`config.mk`:
```
export PLATFORM = asap7
export DESIGN_NAME = shift_adder
export DESIGN_NICKNAME = d
export VERILOG_FILES = /design/src/rtl/shift_adder.sv
export SDC_FILE = /design/constraint.sdc
export NUM_CORES = 1
export LEC_CHECK = 0
export BUFFER_PORTS_ARGS = -buffer_cell BUFx2_ASAP7_75t_R
export CORE_MARGIN = 3
export CORE_UTILIZATION = 35
export CORNER = TC
export CTS_BUF_LIST = BUFx4_ASAP7_75t_R BUFx8_ASAP7_75t_R
export DETAILED_ROUTE_END_ITERATION = 10
export SETUP_SLACK_MARGIN = 20.0
export SYNTH_ARGS = -nofsm -noshare
export SYNTH_HDL_FRONTEND = slang
export SYNTH_SLANG_ARGS = --single-unit
```
`constraint.sdc`:
```
# times in ps, capacitances in fF
create_clock -name clk -period 160 [get_ports clk]
set_input_delay 8 -clock clk [delete_from_list [all_inputs] [get_ports clk]]
set_output_delay 8 -clock clk [all_outputs]
set_load 2 [all_outputs]
```
`src/rtl/shift_adder.sv`:
```
// Bit-serial LSB-first adder: one full adder plus a carry flop, WIDTH shift cycles per operation.
// Define SHIFT_ADDER_ROTATE_EN to rotate the operand registers instead of zero-filling them.
module shift_adder #(
  parameter int WIDTH = 16
) (
  input  logic             clk,
  input  logic             reset,
  input  logic             load,
  input  logic [WIDTH-1:0] a,
  input  logic [WIDTH-1:0] b,
  output logic [WIDTH-1:0] contents_a,
  output logic [WIDTH-1:0] contents_b,
  output logic [WIDTH-1:0] op,
  output logic             carry
);

  localparam int CW = $clog2(WIDTH + 1);

  logic [WIDTH-1:0] a_reg, a_next;
  logic [WIDTH-1:0] b_reg, b_next;
  logic [WIDTH-1:0] op_reg, op_next;
  logic             carry_reg, carry_next;
  logic [CW-1:0]    count_reg, count_next;

  logic [WIDTH-1:0] a_shift, b_shift;
  logic             a_fill, b_fill;
  logic             sum_bit, carry_out, busy;

`ifdef SHIFT_ADDER_ROTATE_EN
  assign a_fill = a_reg[0];
  assign b_fill = b_reg[0];
`else
  assign a_fill = 1'b0;
  assign b_fill = 1'b0;
`endif

  // Operand registers move one place toward the LSB each step.
  generate
    for (genvar gi = 0; gi < WIDTH - 1; gi++) begin : g_shift
      assign a_shift[gi] = a_reg[gi+1];
      assign b_shift[gi] = b_reg[gi+1];
    end
  endgenerate
  assign a_shift[WIDTH-1] = a_fill;
  assign b_shift[WIDTH-1] = b_fill;

  assign sum_bit   = a_reg[0] ^ b_reg[0] ^ carry_reg;
  assign carry_out = (a_reg[0] & b_reg[0]) | (a_reg[0] & carry_reg) | (b_reg[0] & carry_reg);
  assign busy      = (count_reg < CW'(WIDTH));

  always_comb begin
    a_next     = a_reg;
    b_next     = b_reg;
    op_next    = op_reg;
    carry_next = carry_reg;
    count_next = count_reg;
    if (load) begin
      a_next     = a;
      b_next     = b;
      op_next    = '0;
      carry_next = 1'b0;
      count_next = '0;
    end else if (busy) begin
      a_next     = a_shift;
      b_next     = b_shift;
      op_next    = {sum_bit, op_reg[WIDTH-1:1]};
      carry_next = carry_out;
      count_next = count_reg + CW'(1);
    end
  end

  always_ff @(posedge clk) begin
    if (reset) begin
      a_reg     <= '0;
      b_reg     <= '0;
      op_reg    <= '0;
      carry_reg <= 1'b0;
      count_reg <= '0;
    end else begin
      a_reg     <= a_next;
      b_reg     <= b_next;
      op_reg    <= op_next;
      carry_reg <= carry_next;
      count_reg <= count_next;
    end
  end

  assign contents_a = a_reg;
  assign contents_b = b_reg;
  assign op         = op_reg;
  assign carry      = carry_reg;

endmodule

```
Word level (Yosys, flattened, before mapping)

Index checks and enable logic that the tools add are counted.

Reduce and logical (&&, ||, !) cells: 2
Bitwise logic cells: 7
Add/sub/neg operators: 1
Order comparisons: 1
Mux-type cells: 4

Operators by type and width:

| cell                                                          | number |
|---|---|
| 16-bit two-way mux                                            | 4 |
| 5-bit by 1-bit adder with 5-bit output, second input constant | 1 |
| 5-bit < comparator, second input constant                     | 1 |
| 1-bit bitwise AND                                             | 3 |
| 1-bit bitwise OR                                              | 2 |
| 2-bit nonzero test                                            | 1 |
| 2-bit OR reduction                                            | 1 |
| 1-bit bitwise XOR                                             | 2 |

Output and inout port bits: 49
Word-level logic and storage cells: 20
Flip-flop bits (word level): 54
Bits of input ports: 35

Logic depth before layout (Yosys ltp)

Gate-level depths: netlist of the first run.

Depth after elaboration: 3
Mapped depth: 5
Mapped depth without buffers: 4

Worst setup path after synthesis of the first run

No wires, ideal clock.

Path type: reg-to-reg
From: reg b_reg[0] (netlist: contents_b[0])
To: reg op_reg[15] (netlist: op[15])
Data arrival time: 171.4 ps
Slack: -31.5 ps
Required time: 139.9 ps
Cell stages (with the launch flop): 5
Path through: DFFHQNx1 -> INVx1 -> FAx1 -> NAND2x1 -> OA211x2

Longest elaborated chain between the ends: 2

Ends and longest elaborated chain:

| item                            | line | source |
|---|---|---|
| from (decl)                     | 20   | `logic [WIDTH-1:0] b_reg, b_next;` |
| from (signal assigned)          | 81   | `b_reg <= b_next;` |
| 1-bit bitwise XOR (2 in series) | 47   | `assign sum_bit = a_reg[0] ^ b_reg[0] ^ carry_reg;` |
| to (signal assigned)            | 82   | `op_reg <= op_next;` |
| to (decl)                       | 21   | `logic [WIDTH-1:0] op_reg, op_next;` |

Every way passes these cells.
A chain may end at the register's enable or synchronous reset.

Worst setup path after layout of the first run

From: reg count_reg[4]
To: reg op_reg[14] (netlist: op[14])

Longest elaborated chain between the ends: 1

Ends and longest elaborated chain:

| item                   | line | source |
|---|---|---|
| from (decl)            | 23   | `logic [CW-1:0] count_reg, count_next;` |
| from (signal assigned) | 84   | `count_reg <= count_next;` |
| 5-bit < comparator     | 49   | `assign busy = (count_reg < CW'(WIDTH));` |

Every way passes these cells.

==> impl_results.md, run 1 <==
- Status: finished, violations left
- Violated checks: setup timing
- WL/cell: ~1.7 um
- Synth Net Count: around 340
- Syn_area_per_cell: ~0.12 um2
- Synth top area share: between 40% and 50%
- Compound-Gate Fraction of Synth Area: between 20 and 25%
- Setup ws final: -42.47 ps
- Grt total ovfl: 0
- Ys async rst share: 0%
- Critical path arrival: roughly 250 ps
- Final period utilization: 126.5%
- Pwr per Cell Area: about 13,000 nW/um2
- CP top delay family: flip-flops
- CTS tree: done
- CP cell instances: BUFx10 -> NAND2x1 -> OA211x2
- Ys Warns: 1
- Area delta synth->final: 67.73%
- Actual slew at the worst max-slew pin: roughly 65 ps
- Post-synth top flop: DFFHQNx1
- Setup CP Type: reg -> reg
- Delay of the slowest critical-path stage: between 80 and 90 ps
- ANT cells: 0
- Required time worst endpoint: about 210 ps
- Yosys cell types: 21
- Fin. max-slew vios: 0
- # port buffers: 83
- Levels on crit path: 3
- Setup Skew: 4.334 ps
- Crit path max fanout: 43
- Commonest cells post-synth: AO21x1, DFFHQNx1, INVx1
- CTS Sinks: 54
- P_leak: ~70 nW
- Post-synthesis xor/xnor area fraction: 0%
- Startpoint types: flip-flop
- Synth area leader: DFFHQNx1
- Core Area: ~100 um2
- First-pass GRT wire length: ~1.6 mm
- Clock root buffer: BUFx4
- Fin nets: slightly below 600
- CTS clock-pin slew for the worst setup and hold paths: 33 ps
- Flops & latches, synth: 54
- H-tree levels: 2
- I/O pins: 84
- Initial core utilization: about 36%
- Share of cells above drive strength 1: a little under three fifths
- Placed insts: around 460
- Most frequent cell after synthesis: AO21x1
- DRT iter0 DRCs: 90
- Pre-antenna DRT Iters: 2
- Post-Layout Cell Count: about 630
- # setup viols final: roughly 100
- Post-synthesis sequential area ratio: between 40 and 50%
- Global Route Usage Sum: between 4 and 5%
- Worst Hold Class: in -> reg
- Chip height: ~16 um
- Fmax: a little under 5000 MHz
- RSZ-0062 raised after global routing: yes
- Vias in the first global route: about 3,300
- Core Rows: 37
- DR vias: about 3,600
- Die X: roughly 16 um
- Peak VDD IR: 0.005023 V
- Clk buf depth: 2
- Avg Vias per Cell: about 5.6
- Post-route DRC: 0
- Crit-path slowest cell: DFFHQNx3
- Largest family of logic cells by synthesized area: simple AND/OR/NAND/NOR gates
- Final Critical Period: roughly 200 ps
- Slew HR: about 80%
- Die Area: between 200 and 300 um2
- Reg2Reg Depth: 3
- Worst-Skew Late Latency: about 60 ps
- Gpl congestion: approximately 0.5
- Mapped Area: ~37 um2
- Simple logic cell fraction of the synthesized area: 22.26%
- DRT Wirelength: approximately 1.1 mm
- Area contributors post-synth: DFFHQNx1, AO21x1, NOR2x1
- Adder-Cell Fraction of Synth Area: less than 1%
- Largest net degree at the start of global routing: 44
- CP bufs+invs: 1
- MaxCap Viol Count: 0
- Endpoint class of the critical path: flip-flop
- Final HPWL DP: 741.7 um
- Hold Violations, Final: 0
- Cell count after synthesis: around 310
- Post-DRT Antenna Nets: 0
- Number of CTS-inserted buffers: 5
- Tot Pwr: ~0.0008 W
- Worst Hold Depth: 5
==> report_power, final <==
group	total [W]	internal, W	leakage, nW	switching (W)
sequential	0.000421	0.000413	12.1	0.00000879
combinational	0.000184	0.000111	57.8	0.0000725
clock	0.000212	0.0000683	0.944	0.000144
==> logic make-up after synthesis <==
| group | after synthesis |
|---|---|
| flops | 54 |
| fa+ha+maj | 1 |
| compound gates | 85 |
| simple gates | 92 |
| buf+inv | 76 |
==> routing by layer <==
layer	track usage [%]	vias to the layer above	wire, um
M7	0	-	0
M6	0	0	0
M5	2.274	0	77
M4	3.024	50	136
M3	8.512	178	493
M2	8.888	1847	374
M1	-	1485	-
==> final timing paths <==
check | start | end | slack [ps]
max | count_reg[4] | op[14] | -42
min | b[15] | contents_b[15] | 2
max reg2reg | count_reg[4] | op[14] | -42
min reg2reg | contents_a[15] | contents_a[15] | 66
==> per-stage QoR <==
step	utilization (%)	setup TNS [ps]	hold slack [ps]	area [um2]	worst slack, ps
6_report	60.35	-2179	1.871	61.53	-42.47
5_1_grt	60.35	-2730	1.912	61.53	-47.35
4_1_cts	55.90	-1882	1.368	56.99	-37.50
3_5_place_dp	44.42	-1579	33.98	45.29	-36.33
3_3_place_gp	44.42	-1498	33.37	45.29	-35.13
2_1_floorplan	-	-639.6	2.709	37.97	-22.58
==> cell type report <==
class	count	area, um2
timing repair buffer	264	22.96
clock inverter	3	0.4957
fill	543	40.43
sequential	54	15.78
clock buffer	5	0.5103
tap	74	2.158
inverter	53	2.435
multi-input combinational	178	17.19
==> cell usage in the layout (no fill, tap or decap), drive strengths merged <==
master / n
AND3: 29
CKINVDC: 1
AND5: 2
INV: 55
FA: 1
BUF: 269
OA21: 2
OR2: 2
OA211: 19
OR3: 5
DFFHQN: 54
AO21: 61
NAND2: 21
NOR2: 32
AOI21: 3
AND2: 1
==> what timing repair did <==
action                                 CTS  global route
pin swaps                                2             5
setup buffers                           51            39
setup endpoints to repair              103           103
hold buffers                            70             1
endpoints found under the hold margin   34             1
gates resized for setup                 58            12
==> tightest hold or removal path: stages <==
cell and delay (ps):
BUFx2 15, BUFx2 18, BUFx2 18, NAND2x1 11
AOI21x1 11
Power figures use the tool's default switching activity.
==> run 2: changes to the inputs <==
==> constraint.sdc (replaced) <==
# times in ps, capacitances in fF
create_clock -name clk -period 230 [get_ports clk]
set_input_delay 11.5 -clock clk [delete_from_list [all_inputs] [get_ports clk]]
set_output_delay 11.5 -clock clk [all_outputs]
set_load 2 [all_outputs]
==> run 2 against run 1 <==
Against the previous run: the run now ends clean; register-to-register slack better by 57 ps; largest power group unchanged; first-iteration DRC count is 28% lower; clock power is 33% lower.
==> impl_results.md, run 2 (synthesized netlist as in run 1, its figures left out) <==
- Slew HR: 67.21% (-12 points)
- Core Rows: 37 (unchanged)
- Clock root buffer: BUFx4
- Pre-antenna DRT Iters: 4 (+2)
- Required time worst endpoint: 277 ps (+67 ps)
- Area delta synth->final: 34.14%
- Final period utilization: 93.54% (-33 points)
- Tot Pwr: 0.0005273 W (-36%)
- # port buffers: 83 (unchanged)
- DRT Wirelength: 949 um (-12%)
- Gpl congestion: 0.5260 (+2.1%)
- DRT iter0 DRCs: 65 (-28%)
- Fin nets: 483 (-18%)
- Avg Vias per Cell: 5.893 (+4.4%)
- Die Area: 263.6 um2 (unchanged)
- Register Area: 15.78 um2 (unchanged)
- Critical path arrival: 263 ps (+10 ps)
- Setup Skew: 3.650 ps (-0.6833 ps)
- Worst-Skew Late Latency: 60 ps (about the same)
- CTS clock-pin slew for the worst setup and hold paths: 31 ps (about the same)
- Post-DRT Antenna Nets: 0 (unchanged)
- H-tree levels: 2 (unchanged)
- Startpoint types: flip-flop
- ANT cells: 0 (unchanged)
- Worst Hold Depth: 5 (unchanged)
- Worst Hold Class: in -> reg
- First-pass GRT wire length: 1.421 mm (-10%)
- Global Route Usage Sum: 4.199% (-0.41 points)
- Fin. max-slew vios: 0 (unchanged)
- Commonest non-fill, non-tap cells in the layout: BUFx2, AO21x1, DFFHQNx1
- Worst reg2reg path startpoint: count_reg[4]
- CTS tree: done
- Setup CP Type: reg -> reg
- CTS Sinks: 54 (unchanged)
- Share of cells above drive strength 1: 42.63% (-13 points)
- Final HPWL DP: 690.4 um (-6.9%)
- Area of the multi-input gates: 16.49 um2 (-4.1%)
- Chip height: 16.24 um (unchanged)
- Pwr per Cell Area: 10,720 nW/um2 (-19%)
- Crit path max fanout: 52 (+21%)
- Crit-path slowest cell: DFFHQNx3
- WL/cell: 1.818 um (+6.0%)
- Hold endpoint: contents_b[15]
- Reg2Reg Depth: 3 (unchanged)
- Grt total ovfl: 0 (unchanged)
- R2r endpoint: contents_a[15]
- CP cell instances: BUFx10 -> OR3x1 -> AOI21x1
- Endpoint class of the critical path: flip-flop
- Final setup TNS: 0 ps (+2179 ps)
- Largest net degree at the start of global routing: 53 (+20%)
- Post-CTS Setup Bufs: 0 (-100%)
- Post-route DRC: 0 (unchanged)
- P_leak: 45.72 nW (-35%)
- Final Util: 48.26% (-12 points)
- Actual slew at the worst max-slew pin: 104.9 ps (+39.66 ps)
- Hold Path Origin: b[15]
- # setup viols final: 0 (-100%)
- I/O pins: 84 (unchanged)
- Vias in the first global route: 2,833 (-13%)
- Status: completed
- Delay of the slowest critical-path stage: 81 ps (-3 ps)
- FILL cells: 553 (+1.8%)
- R2R Setup Slk: 15 ps (+57 ps)
- RSZ-0062 raised after global routing: yes
- MaxCap Viol Count: 0 (unchanged)
- Core Area: 102.0 um2 (unchanged)
- DR vias: 3,076 (-14%)
- Number of CTS-inserted buffers: 5 (unchanged)
- Fmax: 4648 MHz (-5.9%)
- Hold Violations, Final: 0 (unchanged)
- Clk buf depth: 2 (unchanged)
- Leading cell type in the layout, fill and taps excluded: BUFx2
- Initial core utilization: 35.98% (unchanged)
- Die X: 16.24 um (unchanged)
- Peak VDD IR: 0.003771 V (-25%)
- Final Critical Period: 215.1 ps (+12.67 ps)
[run 2: cell type report]
type | instances | share of cell area [%]
tap | 74 | 4.385
timing repair buffer | 155 | 23.73
inverter | 53 | 4.741
sequential | 54 | 32.06
multi-input combinational | 178 | 33.51
clock inverter | 2 | 0.3259
clock buffer | 6 | 1.244
[run 2: how the worst max path moves through the flow]
stage,from,end,slack (ps),cells after the start
after floorplan,contents_b[0],op[15],38,4
after global placement,count_reg[4],contents_a[15],33,3
after detailed placement,count_reg[4],contents_b[2],31,4
after CTS,count_reg[4],contents_b[15],30,4
after global routing,count_reg[4],contents_a[12],16,4
final,count_reg[4],contents_a[15],15,3
[run 2: worst max-delay path: cells and delay by family, from the launching register on]
family	cells	cell delay (ps)
flip-flops	1	81
AND/OR/NAND/NOR	1	46
AO/OA/AOI/OAI	1	13
buffers and inverters	1	39
[run 2: stage by stage]
stage               instances  setup slack, ps  hold WS, ps  cell area, um2
floorplan                 308            38.45        6.209           36.68
global placement          448            33.19        35.62           43.57
detailed placement        448            30.53        36.04           43.57
CTS                       522            30.13        1.028           49.15
global route              522            16.12        1.147           49.21
finish                    522            14.86        2.761           49.21
[run 2: power breakdown]
part | total (W) | leakage [nW] | switching [W] | internal [W]
registers | 0.000295 | 12.1 | 0.00000762 | 0.000287
clock network | 0.000142 | 0.895 | 0.0000910 | 0.0000514
logic | 0.0000901 | 32.7 | 0.0000405 | 0.0000496
[run 2: what timing repair did]
item | in CTS | in global routing
endpoints found under the setup margin | 0 | 12
hold buffers | 66 | 0
resized for setup | 0 | 2
endpoints found under the hold margin | 33 | 0
[run 2: layer usage]
metal	track usage [%]	share of wire (%)	up-vias	wire length (um)
M7	0	0	-	0
M6	0	0	0	0
M5	2.455	8.0	0	76
M4	3.069	14	48	137
M3	7.155	41	165	391
M2	8.174	36	1596	344
M1	-	-	1267	-
==> run 3: changes to the inputs <==
--- a/config.mk
+++ b/config.mk
@@ -5,7 +5,7 @@
 export SDC_FILE = /design/constraint.sdc
 export NUM_CORES = 1
 export LEC_CHECK = 0
-export BUFFER_PORTS_ARGS = -buffer_cell BUFx2_ASAP7_75t_R
+export BUFFER_PORTS_ARGS = -buffer_cell BUFx4_ASAP7_75t_R
 export CORE_MARGIN = 3
 export CORE_UTILIZATION = 35
 export CORNER = TC
==> run 3 against run 2 <==
Against the previous run: global-route usage increased by 0.079 points; count of clock-buffer cells in the layout increased by 1; via count decreased by 3.9%; critical path type unchanged; critical endpoint is now op[12].
==> impl_results.md, run 3 (synthesized netlist as in run 1, its figures left out) <==
- Final Critical Period: 212.6 ps (-2.511 ps)
- Final HPWL DP: 713.1 um (+3.3%)
- # setup viols final: 0 (unchanged)
- Clock root buffer: BUFx4
- Fmax: 4703 MHz (+1.2%)
- Setup Skew: 3.435 ps (-0.2152 ps)
- Setup CP Type: reg -> reg
- Required time worst endpoint: 277 ps (about the same)
- Leading cell type in the layout, fill and taps excluded: BUFx4
- CTS clock-pin slew for the worst setup and hold paths: 30 ps (about the same)
- CTS tree: done
- Avg Vias per Cell: 5.910 (+0.29%)
- CTS Sinks: 54 (unchanged)
- Post-DRT Antenna Nets: 0 (unchanged)
- DRT Wirelength: 947 um (-0.21%)
- First-pass GRT wire length: 1.451 mm (+2.1%)
- Chip height: 16.24 um (unchanged)
- CP top delay family: flip-flops
- # port buffers: 83 (unchanged)
- Final setup TNS: 0 ps (unchanged)
- Clk buf depth: 2 (unchanged)
- Die Area: 263.6 um2 (unchanged)
- Crit path max fanout: 51 (-1.9%)
- Gpl congestion: 0.5280 (+0.38%)
- P_leak: 50.46 nW (+10%)
- M2 wire length: 352 um (+2.3%)
- Number of CTS-inserted buffers: 5 (unchanged)
- Pre-antenna DRT Iters: 4 (unchanged)
- Endpoint class of the critical path: flip-flop
- WL/cell: 1.894 um (+4.2%)
- Post-Layout Cell Count: 500 (-4.2%)
- Status: completed
- Routed wl M4: 134 um (-2.2%)
- Vias in the first global route: 2,725 (-3.8%)
- Startpoint types: flip-flop
- CP bufs+invs: 1 (unchanged)
- DRT iter0 DRCs: 65 (unchanged)
- Slew HR: 65.03% (-2.2 points)
- Routed M3 length: 388 um (-0.77%)
- Initial core utilization: 35.98% (unchanged)
- Critical path arrival: 260 ps (-3 ps)
- H-tree levels: 2 (unchanged)
- I/O pins: 84 (unchanged)
- Share of cells above drive strength 1: 39.67% (-3.0 points)
- Delay of the slowest critical-path stage: 85 ps (+4 ps)
- Peak VDD IR: 0.004376 V (+16%)
- Core Area: 102.0 um2 (unchanged)
- DR vias: 2,955 (-3.9%)
- Commonest non-fill, non-tap cells in the layout: BUFx4, AO21x1, DFFHQNx1
- CP cell instances: BUFx10 -> NAND2x1 -> OA211x2
- Register Area: 15.78 um2 (unchanged)
- MaxCap Viol Count: 0 (unchanged)
- Largest net degree at the start of global routing: 52 (-1.9%)
- Actual slew at the worst max-slew pin: 111.9 ps (+6.970 ps)
- RSZ-0062 raised after global routing: yes
- Pwr per Cell Area: 10,750 nW/um2 (+0.28%)
- Final period utilization: 92.45% (-1.1 points)
- Area of the multi-input gates: 16.49 um2 (unchanged)
- Worst-Skew Late Latency: 59 ps (about the same)
- Worst Hold Class: in -> reg
- ANT cells: 0 (unchanged)
- Fin nets: 461 (-4.6%)
- Crit-path slowest cell: DFFHQNx3
- Grt total ovfl: 0 (unchanged)
- FILL cells: 524 (-5.2%)
- Hold Violations, Final: 0 (unchanged)
- Area delta synth->final: 36.49%
- Post-route DRC: 0 (unchanged)
- Core Rows: 37 (unchanged)
- Global Route Usage Sum: 4.278% (+0.079 points)
- Fin. max-slew vios: 0 (unchanged)
- Placed insts: 451 (+0.67%)
- Die X: 16.24 um (unchanged)
## run 3: cell count changes in the layout (fill, tap and decap cells not counted)
cell,change
INVx2,+1
INVx4,-1
BUFx8,+1
INVx3,-1
BUFx6f,-2
BUFx3,+8
BUFx2,-111
BUFx4,+83
## run 3: worst paths after layout
path	startpoint	to	slack [ps]	cells past startpoint
worst max-delay path	count_reg[4]	op[12]	17	3
worst min-delay path	b[12]	contents_b[12]	5	4
worst max register to register	count_reg[4]	op[12]	17	3
worst min register to register	contents_a[15]	contents_a[15]	67	2
## run 3: power by group
| group | leakage, nW | internal (W) | total [W] | switching (W) |
|---|---|---|---|---|
| clock network | 1.01 | 0.0000630 | 0.000149 | 0.0000861 |
| registers | 12.1 | 0.000287 | 0.000295 | 0.00000758 |
| logic | 37.3 | 0.0000553 | 0.0000941 | 0.0000387 |
| total | 50.5 | 0.000406 | 0.000538 | 0.000132 |
## run 3: repair_timing
item                       in CTS  in global routing
hold buffers                   38                  0
setup endpoints to repair       0                 25
setup buffers                   0                  3
gates resized for setup         0                  0
hold endpoints to repair       33                  0
## run 3: layout make-up
class                      count  area share [%]
multi-input combinational    178           32.94
tap                           74           4.310
inverter                      53           4.659
clock inverter                 1          0.1165
clock buffer                   7           1.573
timing repair buffer         133           24.90
sequential                    54           31.51
## run 3: per-stage QoR
step	instance area, um2	util, %	worst slack (ps)	hold slack, ps	total power [W]
final	50.07	49.11	17.37	4.658	0.0005380
after global routing	50.07	49.11	15.73	2.494	0.0005559
after CTS	49.75	48.79	23.57	2.242	0.0005433
after detailed placement	46.13	45.25	24.96	36.38	0.0003908
after global placement	46.13	45.25	26.81	35.91	0.0003907
after floorplan	36.68	-	38.45	6.209	0.0003539
## run 3: per-layer routing
layer	vias to the layer above	share of wire, %	global-route usage (%)
M1	1223	-	-
M3	170	41	7.054
M7	-	0	0
M2	1514	37	8.686
M5	0	7.5	2.334
M6	0	0	0
M4	48	14	3.188
## run 3: tightest hold or removal path, cell delays in order
cell	delay [ps]
BUFx2	15
BUFx4	24
AND3x1	15
AO21x1	17
